==> src/rtl/vga_char_pipe.sv <==
// Text-mode pixel pipeline: scans the 80x30 text/colour RAMs, fetches 8x16 glyphs from the font ROM
// and serialises them into registered IRGB pixels with a blinking underline cursor and aligned sync.
module vga_char_pipe #(
  parameter int unsigned H_LAST   = 799,
  parameter int unsigned COLS     = 80,
  parameter int unsigned V_FRAME  = 480,
  parameter int unsigned CUR_ROW0 = 14
) (
  input  logic        clk,
  input  logic        rst,
  input  logic [9:0]  hx,
  input  logic [9:0]  vy,
  input  logic        n_pixel_ena,
  input  logic        hsync_in,
  input  logic        vsync_in,
  output logic [11:0] vram_addr,
  input  logic [7:0]  text_d,
  input  logic [7:0]  color_d,
  output logic [11:0] font_addr,
  input  logic [7:0]  font_d,
  input  logic        cursor_en,
  input  logic [6:0]  cursor_col,
  input  logic [4:0]  cursor_row,
  output logic [3:0]  vga_irgb,
  output logic        vga_hsync,
  output logic        vga_vsync
);

  localparam logic [9:0] H_LAST_C    = 10'(H_LAST);
  localparam logic [9:0] V_FRAME_C   = 10'(V_FRAME);
  localparam logic [9:0] ADV_LIMIT_C = 10'((COLS - 1) * 8);
  localparam logic [3:0] CUR_ROW0_C  = 4'(CUR_ROW0);

  logic [4:0]  row_r;
  logic [3:0]  scan_r;
  logic [6:0]  col_a_r;
  logic [11:0] vram_addr_r;
  logic [7:0]  char_q_r;
  logic [7:0]  attr_q_r;
  logic [6:0]  col_q_r;
  logic [7:0]  attr_cur_r;
  logic [7:0]  shift_r;
  logic [3:0]  pix_r;
  logic [4:0]  frame_cnt_r;
  logic [3:0]  vga_irgb_r;
  logic        vga_hsync_r;
  logic        vga_vsync_r;
  logic        hit_s;

  // Line setup seeds the row base as row*64 + row*16; afterwards the address steps once per 8-pixel cell.
  always_ff @(posedge clk) begin
    if (rst) begin
      row_r       <= 5'd0;
      scan_r      <= 4'd0;
      col_a_r     <= 7'd0;
      vram_addr_r <= 12'd0;
    end else if (hx == H_LAST_C) begin
      row_r       <= vy[8:4];
      scan_r      <= vy[3:0];
      col_a_r     <= 7'd0;
      vram_addr_r <= {1'b0, vy[8:4], 6'b000000} + {3'b000, vy[8:4], 4'b0000};
    end else if ((hx[2:0] == 3'd7) && (hx < ADV_LIMIT_C)) begin
      vram_addr_r <= vram_addr_r + 12'd1;
      col_a_r     <= col_a_r + 7'd1;
    end
  end

  // Stage 1: capture character and attribute mid-cell, once the RAM address has settled.
  always_ff @(posedge clk) begin
    if (rst) begin
      char_q_r <= 8'd0;
      attr_q_r <= 8'd0;
      col_q_r  <= 7'd0;
    end else if (hx[2:0] == 3'd3) begin
      char_q_r <= text_d;
      attr_q_r <= color_d;
      col_q_r  <= col_a_r;
    end
  end

  // Cursor hit for the cell currently in stage 1.
  always_comb begin
    hit_s = 1'b0;
    if (cursor_en && frame_cnt_r[4] && (col_q_r == cursor_col) &&
        (row_r == cursor_row) && (scan_r >= CUR_ROW0_C)) begin
      hit_s = 1'b1;
    end else begin
      hit_s = 1'b0;
    end
  end

  // Stage 2 and serialiser: the load edge also captures the last bit of the previous glyph into pix.
  always_ff @(posedge clk) begin
    if (rst) begin
      shift_r    <= 8'd0;
      attr_cur_r <= 8'd0;
      pix_r      <= 4'd0;
    end else begin
      if (hx[2:0] == 3'd6) begin
        shift_r    <= font_d | {8{hit_s}};
        attr_cur_r <= attr_q_r;
      end else begin
        shift_r <= {shift_r[6:0], 1'b0};
      end
      pix_r <= shift_r[7] ? attr_cur_r[3:0] : attr_cur_r[7:4];
    end
  end

  // Blink timebase: advances once per frame on the first blank line.
  always_ff @(posedge clk) begin
    if (rst) begin
      frame_cnt_r <= 5'd0;
    end else if ((hx == H_LAST_C) && (vy == V_FRAME_C)) begin
      frame_cnt_r <= frame_cnt_r + 5'd1;
    end
  end

  // Output registers: blanking and sync share one cycle of delay so they stay aligned.
  always_ff @(posedge clk) begin
    if (rst) begin
      vga_irgb_r  <= 4'd0;
      vga_hsync_r <= 1'b1;
      vga_vsync_r <= 1'b1;
    end else begin
      vga_irgb_r  <= n_pixel_ena ? 4'd0 : pix_r;
      vga_hsync_r <= hsync_in;
      vga_vsync_r <= vsync_in;
    end
  end

  assign vram_addr = vram_addr_r;
  assign font_addr = {char_q_r, scan_r};
  assign vga_irgb  = vga_irgb_r;
  assign vga_hsync = vga_hsync_r;
  assign vga_vsync = vga_vsync_r;

endmodule

==> config.mk <==
export PLATFORM = ihp-sg13g2
export DESIGN_NAME = vga_char_pipe
export DESIGN_NICKNAME = d
export VERILOG_FILES = /design/src/rtl/vga_char_pipe.sv
export SDC_FILE = /design/constraint.sdc
export NUM_CORES = 1
export LEC_CHECK = 0
export ABC_AREA = 1
export BUFFER_PORTS_ARGS = -buffer_cell sg13g2_buf_2
export CORE_ASPECT_RATIO = 0.5
export CORE_UTILIZATION = 56
export CTS_BUF_LIST = sg13g2_buf_8
export DETAILED_ROUTE_END_ITERATION = 8
export GPL_TIMING_DRIVEN = 1
export HOLD_SLACK_MARGIN = 0.05
export MAX_ROUTING_LAYER = Metal4
export PLACE_DENSITY_LB_ADDON = 0.15
export SYNTH_ARGS = -nofsm -noshare
export SYNTH_HDL_FRONTEND = slang
export SYNTH_SLANG_ARGS = --single-unit
==> constraint.sdc <==
create_clock -name clk -period 1.3 [get_ports clk]
set_input_delay 0.065 -clock clk [delete_from_list [all_inputs] [get_ports clk]]
set_output_delay 0.065 -clock clk [all_outputs]
set_load 0.005 [all_outputs]
Word level (Yosys, flattened, before mapping). Cells that the tools add are included.

Flip-flop bits (word level): 82. Input port bits: 62. Output and inout port bits: 30. Logic and storage cells: 45.

$add $sub $neg: 4. Order comparisons: 2. Equality and inequality tests: 7. Muxes and demuxes: 5. Bitwise gates (word level): 2. Reduce and logical (&&, ||, !) cells: 10.

Operator list (number): $mux 12 (2); $add 11x9->12 (1); $add 12x1->12 const B (1); $eq 10x10->1 const B (1); $eq 10x9->1 const B (1); $lt 10x10->1 const B (1); $mux 8 (1); $or 8x8->8 (1); $add 7x1->7 const B (1); $eq 7x7->1 (1); $eq 3x3->1 const B (2); $logic_and 1x1->1 (6); $reduce_or 2->1 (3); $add 5x1->5 const B (1); $eq 5x5->1 (1); $ge 4x4->1 const B (1); $mux 4 (1); $eq 3x2->1 const B (1); $reduce_bool 2->1 (1); $mux 1 (1); $not 1->1 (1).

Logic depth before layout (Yosys ltp). Gate-level depths: netlist (run 1).

Depth after elaboration: 7. Depth in mapped cells: 11. Gate-level depth less buffers: 11.

Worst setup path before layout (run 1). OpenSTA, ideal clock, no wires.

Path type: flip-flop to flip-flop. Start: register vram_addr_r[1], in the netlist vram_addr[1]. End: register vram_addr_r[11], in the netlist vram_addr[11]. Arrival time: 0.942 ns. Setup slack: 0.241 ns. Stages on the path, launching flop included: 9. Path buffers: 0. Period minus slack after synthesis: 1.059 ns. Cell sequence: dfrbpq_1 nand2_2 nor2_2 nand4_1 nor3_2 nand3_1 nand2_1 nor2b_2 nor2b_1.

Word-level cells in the longest chain between the ends: 3.

RTL lines: start, declared (line 37) `logic [11:0] vram_addr_r;`; start signal, assigned (line 61) `vram_addr_r <= {1'b0, vy[8:4], 6'b000000} + {3'b000, vy[8:4], 4'b0000};`; start signal, assigned (line 63) `vram_addr_r <= vram_addr_r + 12'd1;`; $add 12x1->12 (line 63); $mux 12 (line 62) `end else if ((hx[2:0] == 3'd7) && (hx < ADV_LIMIT_C)) begin`; $mux 12 (line 57) `end else if (hx == H_LAST_C) begin`.

No other way between the ends. The select of a mux whose other input is x is not followed. A chain may end at the register's enable or synchronous reset.

Worst setup path in the final report (run 1).
Start: input port vy[5]. End: register vram_addr_r[11], in the netlist vram_addr[11].

Word-level cells in the longest chain between the ends: 2.

RTL lines: start, declared (line 12) `input logic [9:0] vy,`; $add 11x9->12 (line 61); $mux 12 (line 57).

No other way between the ends.

==> results of run 1 <==
-- power by group --
group / switching, mW / internal (mW)
Sequential: 0.0212 / 3.50
Combinational: 0.182 / 0.164
Clock: 0.699 / 0.984
-- registers in the layout, indices dropped and copies added, names as in the netlist --
| signal | cells |
|---|---|
| vram_addr | 12 |
| attr_cur_r | 8 |
| attr_q_r | 8 |
| char_q_r | 8 |
| shift_r | 8 |
| col_a_r | 7 |
| col_q_r | 7 |
| frame_cnt_r | 5 |
| row_r | 5 |
| pix_r | 4 |
| scan_r | 4 |
| vga_irgb | 4 |
| vga_hsync | 1 |
| vga_vsync | 1 |
-- area by class of cell --
cell class              instances  area [sq um]  share of cell area
clock buffers                  17           401              0.0414
tie cells                      82           595              0.0614
clock inverters                14          76.2             0.00787
multi-input cells             292          2630               0.272
repair buffers                157          1590               0.164
inverters                      68           376              0.0388
flip-flops and latches         82          4020               0.415
-- logic make-up (layout without fill, tap and decap cells) --
logic type | after synthesis | count (layout)
flops | 82 | 82
simple gates | 154 | 154
xor+xnor | 12 | 12
other cells | 1 | 82
buf+inv | 86 | 256
compound gates | 126 | 126
-- placed cells by master, fill, tap and decap left out, types with 7 or more instances in the layout --
master,Yosys,layout
xnor2_1,7,7
nand2b_1,9,9
o21ai_1,54,54
nor3_1,21,21
inv_1,65,79
dlygate4sd3_1,0,29
buf_2,1,95
tiehi,1,82
nand3_1,15,15
buf_8,1,18
dfrbpq_1,82,82
nand2_1,47,46
nor2_1,38,38
a21oi_1,66,66
buf_1,16,32
-- layer usage --
| layer | vias up | routed length (microns) | part of all wire |
|---|---|---|---|
| Metal3 | 99 | 5870 | 0.39 |
| Metal1 | 1983 | - | - |
| Metal4 | 0 | 446 | 0.029 |
| Metal5 | - | 0 | 0 |
| Metal2 | 1624 | 8900 | 0.58 |
-- tightest hold or removal path, cell delays in order --
cell     delay, ps
buf_2           60
o21ai_1         80
a21oi_1         30
-- stage by stage --
stage | std cells | hold WS [ps] | cell area [sq um] | power [mW] | utilization
floorplan | 542 | 123 | 7760 | 3.69 | -
global placement | 650 | 209 | 8720 | 3.82 | 0.723
detailed placement | 650 | 208 | 8720 | 3.83 | 0.723
CTS | 709 | 51.3 | 9650 | 5.55 | 0.801
global route | 712 | 51.8 | 9690 | 5.71 | 0.804
finish | 712 | 43.5 | 9690 | 5.55 | 0.804
-- worst max-delay path by stage --
stage | endpoint | slack (ps) | cells after the start | startpoint
CTS | vram_addr[11]$_SDFFE_PP0P_ | 100 | 8 | vram_addr[1]$_SDFFE_PP0P_
global placement | vram_addr[4]$_SDFFE_PP0P_ | 170 | 9 | hx[0]
floorplan | vram_addr[11]$_SDFFE_PP0P_ | 240 | 8 | vram_addr[1]$_SDFFE_PP0P_
detailed placement | vram_addr[11]$_SDFFE_PP0P_ | 100 | 8 | vram_addr[1]$_SDFFE_PP0P_
finish | vram_addr[11]$_SDFFE_PP0P_ | 130 | 12 | vy[5]
global route | vram_addr[11]$_SDFFE_PP0P_ | 20 | 12 | vy[5]
-- what timing repair did --
action,4_1_cts,5_1_grt
hold buffers,28,1
setup buffers,0,2
resized for setup,0,1
endpoints found under the setup margin,0,3
endpoints found under the hold margin,31,1
==> run metrics, run 1 <==
outcome=finished, violations left; failing checks=max-fanout violations; FF-to-FF setup slack=150 ps; Synth top area share=0.560; Hold Crit Depth=3; compound-gate portion of the synthesized area=0.161; CP arrival=1280 ps; Ys Warns=1; final setup fails=0; Die ar.=around 0.022 sq mm; Core Footprint=between 0.01 and 0.015 sq mm; post-synthesis xor/xnor area fraction=0.0243; WL final=15.2 mm; worst min path class=primary input to flip-flop; clk_skew=3.95 ps; register area share after synthesis=0.560; Yosys reg bits=just over 80; count leader, synth=dfrbpq_1; Reg2Reg Capture Point=vram_addr[11]$_SDFFE_PP0P_; largest family of logic cells by synthesized area=simple AND/OR/NAND/NOR gates; Startpoint Class=primary input; Via Count=between 3k and 4k; hold endpoint=attr_q_r[3]$_SDFFE_PP0P_; multiplexer share of the synthesized area=0; Simple-Gate Fraction of Synth Area=0.181; cell area after synthesis=0.00718 sq mm; vias in the first global route=3,734; Leak Pwr=209 nW; power per cell area=573 mW/mm^2; Slew Limit Fails=0; RSZ-0062 raised after global routing=no; first-iteration detailed-routing DRC count=205; Vert. Die Dim=115 microns; Critical Path Sink Type=flip-flop; CTS clk-pin slew, worst paths=30 ps; Buffers on Ports=91; Worst VDD drop=roughly 8 mV; pre-CTS setup slack=a little over 100 ps; MaxCap Viol Count=0; DIE WIDTH=195 microns; worst-path fanout max=4; clk sinks=82; max-fanout violation count=1; Max Fclk=between 800 and 900 MHz; delay-heaviest family, CP=simple AND/OR/NAND/NOR gates; GR Util All Layers=0.131; drt first pass iters=4; Global Route Metal2 Usage=0.263; Final Critical Period=roughly 1200 ps; Ports=92; largest cells by area after synthesis=dfrbpq_1 56%, a21oi_1 8.3%, o21ai_1 6.8%; Placer Congestion=0.626; via/cell ratio=5.21; synth unique cells=27; Final Hold Vio Count=0; total global routing overflow=0; cell at the slowest stage of the critical path=dlygate4sd3_1; wire per inst=21.4 microns; Worst slew margin=0.898; Inserted Diodes=0; CTS root buffer=buf_8; worst reg2reg path depth=9; ANT nets after route=0; Synth Flop Type=dfrbpq_1; Area Growth Syn to Fin=35.0%; setup ws final=125 ps; CP bufs+invs=2; Initial Util=0.596; DRC errors left=0; dpl hpwl=between 10 and 15 mm; Site Rows=20; Global Route Metal3 Usage=0.130; later-pin clock latency in the skew report=230 ps; top cells by count, synth=82 x dfrbpq_1, 66 x a21oi_1, 65 x inv_1, 54 x o21ai_1, 47 x nand2_1; syn_area_per_cell=approximately 16 sq um; most crowded layer after global routing=Metal2; CTS buffer count=17; Nets=762; R2R Path Start=vram_addr[1]$_SDFFE_PP0P_; Crit path top cell by count=nand2_1; first-pass GRT wire length=23.8 mm; final cycle utilization of the critical path=0.904; share of cells above drive strength 1=0.177; Setup CP Type=primary input to flip-flop; Hold Crit Start=color_d[3]; n_taps=0; cell taking the most area after synthesis=dfrbpq_1; Max clock buf depth=2; crit-path cells=dlygate4sd3_1, buf_2, xor2_1, nand2_1, nand2_2, nand2_1, nand2_1, nand2_1, nand2_1, nand2_1, nor2_1, nor2b_1; Worst-Margin Slew=255 ps; CTS tree=done; delay of the slowest cell on the worst path=about 350 ps; setup_tns=0 ps; CP Data Required Time=1410 ps; initial antenna violation count=0; Metal4 Track Usage GR=0.00255; Clock H-tree levels=4; largest net degree at the start of global routing=17; Syn Inst Count=around 460; fill count=494
Note: power is estimated with default switching activity, not from simulation.
==> inputs of run 2 (changes only) <==
Settings changed: CORE_UTILIZATION 56 to 34, GPL_TIMING_DRIVEN 1 to 0, TNS_END_PERCENT set to 100.
==> run 2 against run 1 <==
  * The run still ends with max-fanout violations unresolved
  * Largest cell class unchanged
  * Wire length grew 1.7%
  * Largest power group unchanged
  * Clock skew grew 0.69 ps
  * Cell count grew 0.42%
  * Core utilization shrank 32 points
  * Register-to-register slack lost 40 ps
  * Die area grew 48%
  * Combinational power is essentially flat
  * Clock-buffer cell count is the same
==> run metrics, run 2 (same netlist as run 1, synthesis figures left out) <==
final hold slack=63.3 ps (+19.8 ps); Hold Crit Start=color_d[5]; Core Footprint=0.0201 sq mm (+67%); Leak Pwr=693 nW (+230%); CTS buffer count=17 (unchanged); Max Fclk=837 MHz (-1.7%); share of cells above drive strength 1=0.171 (-0.00634); DR WL Metal4=198 microns (-56%); Nets=765 (+0.39%); most common cell after layout, fill and taps aside=buf_2; final setup fails=0 (unchanged); Inserted Diodes=0 (unchanged); largest net degree at the start of global routing=17 (unchanged); Final Core Density=0.483 (-0.321); GR Util All Layers=0.0882 (-0.0433); Die ar.=0.0331 sq mm (+48%); max reg flops=12 (unchanged); worst-path fanout max=5 (+1); WL final=15.5 mm (+1.7%); DIE WIDTH=240 microns (+23%); worst min path class=primary input to flip-flop; CTS tree=done; Max clock buf depth=2 (unchanged); CP Data Required Time=1420 ps (about the same); Area Growth Syn to Fin=35.6%; Final Critical Period=1190 ps (+19.9 ps); power per cell area=573 mW/mm^2 (about the same); hold endpoint=attr_q_r[5]$_SDFFE_PP0P_; Worst-Margin Slew=238 ps (-16.4 ps); # resized after CTS=0 (unchanged); FF-to-FF setup slack=110 ps (-40 ps); MaxCap Viol Count=0 (unchanged); dpl hpwl=12.1 mm (+7.7%); first-iteration detailed-routing DRC count=247 (+20%); Buffers on Ports=90 (-1.1%); CP arrival=1320 ps (+40 ps); Metal2 WL=8.73 mm (-1.9%); post-route insts no fill=715 (+0.42%); placed cells=650 (unchanged); failing checks=max-fanout violations; later-pin clock latency in the skew report=230 ps (about the same); Setup CP Type=flip-flop to flip-flop; RSZ-0062 raised after global routing=no; max-fanout violation count=1 (unchanged); wire length on Metal3=6.54 mm (+11%); Ports=92 (unchanged); wire per inst=21.6 microns (+1.3%); Initial Util=0.356 (-0.239); Hold Crit Depth=3 (unchanged); CTS clk-pin slew, worst paths=30 ps (about the same); DP Area=0.00871 sq mm (about the same); Critical Path Sink Type=flip-flop; most frequent cells in the layout=91 x buf_2, 82 x dfrbpq_1, 82 x tiehi; Total Power=5.57 mW (+0.49%); crit path from=vram_addr[0]$_SDFFE_PP0P_; R2R Path Start=vram_addr[0]$_SDFFE_PP0P_; Worst VDD drop=9.70 mV (+18%); Final Hold Vio Count=0 (unchanged); Clock H-tree levels=4 (unchanged); worst reg2reg path depth=8 (-1); CTS root buffer=buf_8; Startpoint Class=flip-flop; Via Count=3,573 (-3.6%); ANT nets after route=0 (unchanged); initial antenna violation count=0 (unchanged); Placer Congestion=0.610 (-2.4%); DRC errors left=0 (unchanged); Worst slew margin=0.905 (+0.00654); Site Rows=26 (+30%); first-pass GRT wire length=23.8 mm (about the same); clk_skew=4.64 ps (+0.694 ps); clk sinks=82 (unchanged); total global routing overflow=0 (unchanged); Design Area, Final=0.00973 sq mm (+0.47%); vias in the first global route=3,650 (-2.2%); outcome=finished, violations left; drt first pass iters=4 (unchanged); n_taps=0 (unchanged); Reg2Reg Capture Point=vram_addr[11]$_SDFFE_PP0P_; Vert. Die Dim=138 microns (+20%); via/cell ratio=5.00 (-4.0%); Slew Limit Fails=0 (unchanged); final cycle utilization of the critical path=0.919 (+0.0153)
[run 2: area by class of cell]
cell class	instances	area, sq um
Buffer	18	149
Clock buffer	17	401
Clock inverter	14	76.2
Fill cell	1229	10400
Inverter	68	376
Multi-Input combinational cell	292	2630
Sequential cell	82	4020
Tie cell	82	595
Timing Repair Buffer	142	1490
[run 2: stage by stage]
stage / setup slack, ps / TNS [ps]
detailed placement: -86.6 / -1040
CTS: 74.2 / 0
global route: 2.78 / 0
finish: 105 / 0
floorplan: 241 / 0
global placement: 56.3 / 0
[run 2: worst max-delay path by stage]
| stage | endpoint | depth (start not counted) |
|---|---|---|
| after floorplan | vram_addr[11]$_SDFFE_PP0P_ | 8 |
| after global placement | vram_addr[3]$_SDFFE_PP0P_ | 9 |
| after detailed placement | col_a_r[4]$_SDFFE_PP0P_ | 10 |
| after CTS | vram_addr[11]$_SDFFE_PP0P_ | 8 |
| after global routing | vram_addr[11]$_SDFFE_PP0P_ | 8 |
| final | vram_addr[11]$_SDFFE_PP0P_ | 8 |
[run 2: timing repair]
item,CTS,global route
setup endpoints to repair,0,6
endpoints found under the hold margin,34,1
setup buffers,0,2
hold buffers,31,1
[run 2: critical path: stages, from the launching register on]
cell      delay (ps)
dfrbpq_1         210
nand2_1           70
nor2_2            80
nand4_1          170
nor3_2           220
nand3_1          140
nand2_1           60
nor2b_2          100
nor2b_1           30
[run 2: power breakdown]
| part | switching, mW | internal (mW) |
|---|---|---|
| Sequential | 0.0189 | 3.50 |
| Combinational | 0.180 | 0.166 |
| Clock | 0.729 | 0.985 |
| Total | 0.927 | 4.65 |
[run 2: layer usage]
layer / GRT usage / part of all wire / vias up
Metal5: - / 0 / -
Metal4: 0 / 0.013 / 0
Metal3: 0.0993 / 0.42 / 35
Metal2: 0.162 / 0.56 / 1544
Metal1: - / - / 1994
==> inputs of run 3 (changes only) <==
Settings changed: CORE_UTILIZATION 34 to 56.
==> run 3 against run 2 <==
  * The run still ends with max-fanout violations unresolved
  * Die area fell by 32%
  * Sequential power hardly changed
  * Worst hold slack hardly changed
  * Highest routed layer unchanged
==> run metrics, run 3 (same netlist as run 1, synthesis figures left out) <==
Core Footprint=0.0120 sq mm (-40%); sequential power share=0.633 (+0.002); sw frac=0.164 (-0.00201); GR Util All Layers=0.134 (+0.0461); drt first pass iters=6 (+2); clk sinks=82 (unchanged); CTS buffer count=17 (unchanged); WL final=15.3 mm (-1.3%); Clock H-tree levels=4 (unchanged); crit-path cells=dlygate4sd3_1, buf_2, xor2_1, nand2_1, nand2_1, nand2_1, nand2_1, nand2_1, nand2_1, nand2_1, nor2_1, nor2b_1; share of cells above drive strength 1=0.177 (+0.00659); Startpoint Class=primary input; Buffers on Ports=90 (unchanged); Clk pwr share=0.304 (-0.003); Crit path top cell by count=nand2_1; CP arrival=1300 ps (-20 ps); most crowded layer after global routing=Metal2; first-iteration detailed-routing DRC count=272 (+10%); Final Core Density=0.803 (+0.320); dpl hpwl=11.5 mm (-5.2%); Final Hold Vio Count=0 (unchanged); max-fanout violation count=1 (unchanged); vias in the first global route=3,836 (+5.1%); Slew Limit Fails=0 (unchanged); final hold slack=63.2 ps (-0.0950 ps); Logic pwr share=0.062 (about the same); CTS tree=done; final setup fails=0 (unchanged); setup ws final=107 ps (+1.45 ps); final cycle utilization of the critical path=0.918 (-0.00111); initial antenna violation count=0 (unchanged); Worst VDD drop=6.06 mV (-37%); cell at the slowest stage of the critical path=dlygate4sd3_1; Psw=0.913 mW (-1.5%); Max Fclk=838 MHz (+0.12%); wire per inst=21.5 microns (-0.74%); Ports=92 (unchanged); Site Rows=20 (-23%); fill count=480 (-61%); Area Growth Syn to Fin=34.9%; total global routing overflow=0 (unchanged); Design Area, Final=0.00968 sq mm (-0.54%); delay of the slowest cell on the worst path=350 ps (+130 ps); DIE WIDTH=195 microns (-19%); failing checks=max-fanout violations; MaxCap Viol Count=0 (unchanged); Leak Pwr=214 nW (-69%); pre-CTS setup slack=-37.6 ps (+48.9 ps); outcome=finished, violations left; Initial Util=0.596 (+0.239); CTS root buffer=buf_8; CP Data Required Time=1410 ps (about the same); Power Internal=4.64 mW (about the same); DP Area=0.00871 sq mm (unchanged); worst-path fanout max=4 (-1); post-route insts no fill=711 (-0.56%); first-pass GRT wire length=24.2 mm (+1.6%); worst min path class=primary input to flip-flop; Inserted Diodes=0 (unchanged); most common cell after layout, fill and taps aside=buf_2; Via Count=3,749 (+4.9%); later-pin clock latency in the skew report=230 ps (about the same); DRC errors left=0 (unchanged); n_taps=0 (unchanged); clk_skew=6.68 ps (+2.03 ps); Die ar.=0.0224 sq mm (-32%); max reg flops=12 (unchanged); Final Critical Period=1190 ps (-1.45 ps); CTS clk-pin slew, worst paths=30 ps (about the same); largest net degree at the start of global routing=17 (unchanged); Setup CP Type=primary input to flip-flop; Max clock buf depth=2 (unchanged); Worst-Margin Slew=251 ps (+12.9 ps); Metal4 Track Usage GR=0.00106 (+0.00106); power per cell area=574 mW/mm^2 (+0.21%); RSZ-0062 raised after global routing=no; delay-heaviest family, CP=simple AND/OR/NAND/NOR gates; Global Route Metal3 Usage=0.144 (+0.0450); most frequent cells in the layout=91 x buf_2, 82 x tiehi, 79 x inv_1; Vert. Die Dim=115 microns (-16%); Global Route Metal2 Usage=0.253 (+0.0912); CP bufs+invs=2 (+2); placed cells=650 (unchanged); Placer Congestion=0.630 (+3.2%); via/cell ratio=5.27 (+5.5%); Critical Path Sink Type=flip-flop; ANT nets after route=0 (unchanged); Nets=761 (-0.52%); Worst slew margin=0.900 (-0.00514)
==> run 3: repair_timing <==
action / in CTS / in global routing
resized for setup: 0 / 5
endpoints found under the hold margin: 32 / 0
hold buffers: 29 / 0
endpoints found under the setup margin: 0 / 4
setup buffers: 0 / 1
==> run 3: final cells by class <==
type / instances / area, sq um / area share
repair buffers: 138 / 1430 / 0.148
inverters: 68 / 376 / 0.0388
clock inverters: 14 / 76.2 / 0.00787
tie cells: 82 / 595 / 0.0615
flip-flops and latches: 82 / 4020 / 0.416
plain buffers: 18 / 149 / 0.0154
clock buffers: 17 / 401 / 0.0414
multi-input cells: 292 / 2630 / 0.272
==> run 3: power groups by stage <==
stage	combinational, mW	clock [mW]	sequential [mW]
after detailed placement	0.282	0	3.55
after global routing	0.386	1.81	3.52
final	0.347	1.69	3.52
after global placement	0.262	0	3.55
after floorplan	0.144	0	3.54
after CTS	0.337	1.70	3.52
==> run 3: through the flow <==
stage / power [mW] / setup TNS [ps]
after floorplan: 3.69 / 0
after global placement: 3.81 / 0
after detailed placement: 3.83 / -98.1
after CTS: 5.56 / 0
after global routing: 5.72 / 0
final: 5.56 / 0
==> run 3: worst reg2reg max path, stage delays in order, from the launching register on <==
cell and delay [ps]:
dfrbpq_2 200, nand2_2 60, nor2_2 80, nand4_1 150
nor3_2 200, nand3_1 160, nand2_1 60, nor2b_2 100
nor2b_1 30
==> run 3: path summary, 6_finish.rpt <==
check	to	slack [ps]	from	cells past startpoint
worst max-delay path	vram_addr[11]$_SDFFE_PP0P_	110	vy[5]	12
worst max register to register	vram_addr[11]$_SDFFE_PP0P_	150	vram_addr[1]$_SDFFE_PP0P_	8
worst min-delay path	char_q_r[4]$_SDFFE_PP0P_	60	text_d[4]	3
worst min register to register	vga_irgb[3]$_SDFF_PP0_	250	pix_r[3]$_SDFF_PP0_	2
==> run 3: per-layer routing <==
metal	wire, microns	share of wire
Metal5	0	0
Metal4	570	0.037
Metal3	6410	0.42
Metal2	8300	0.54
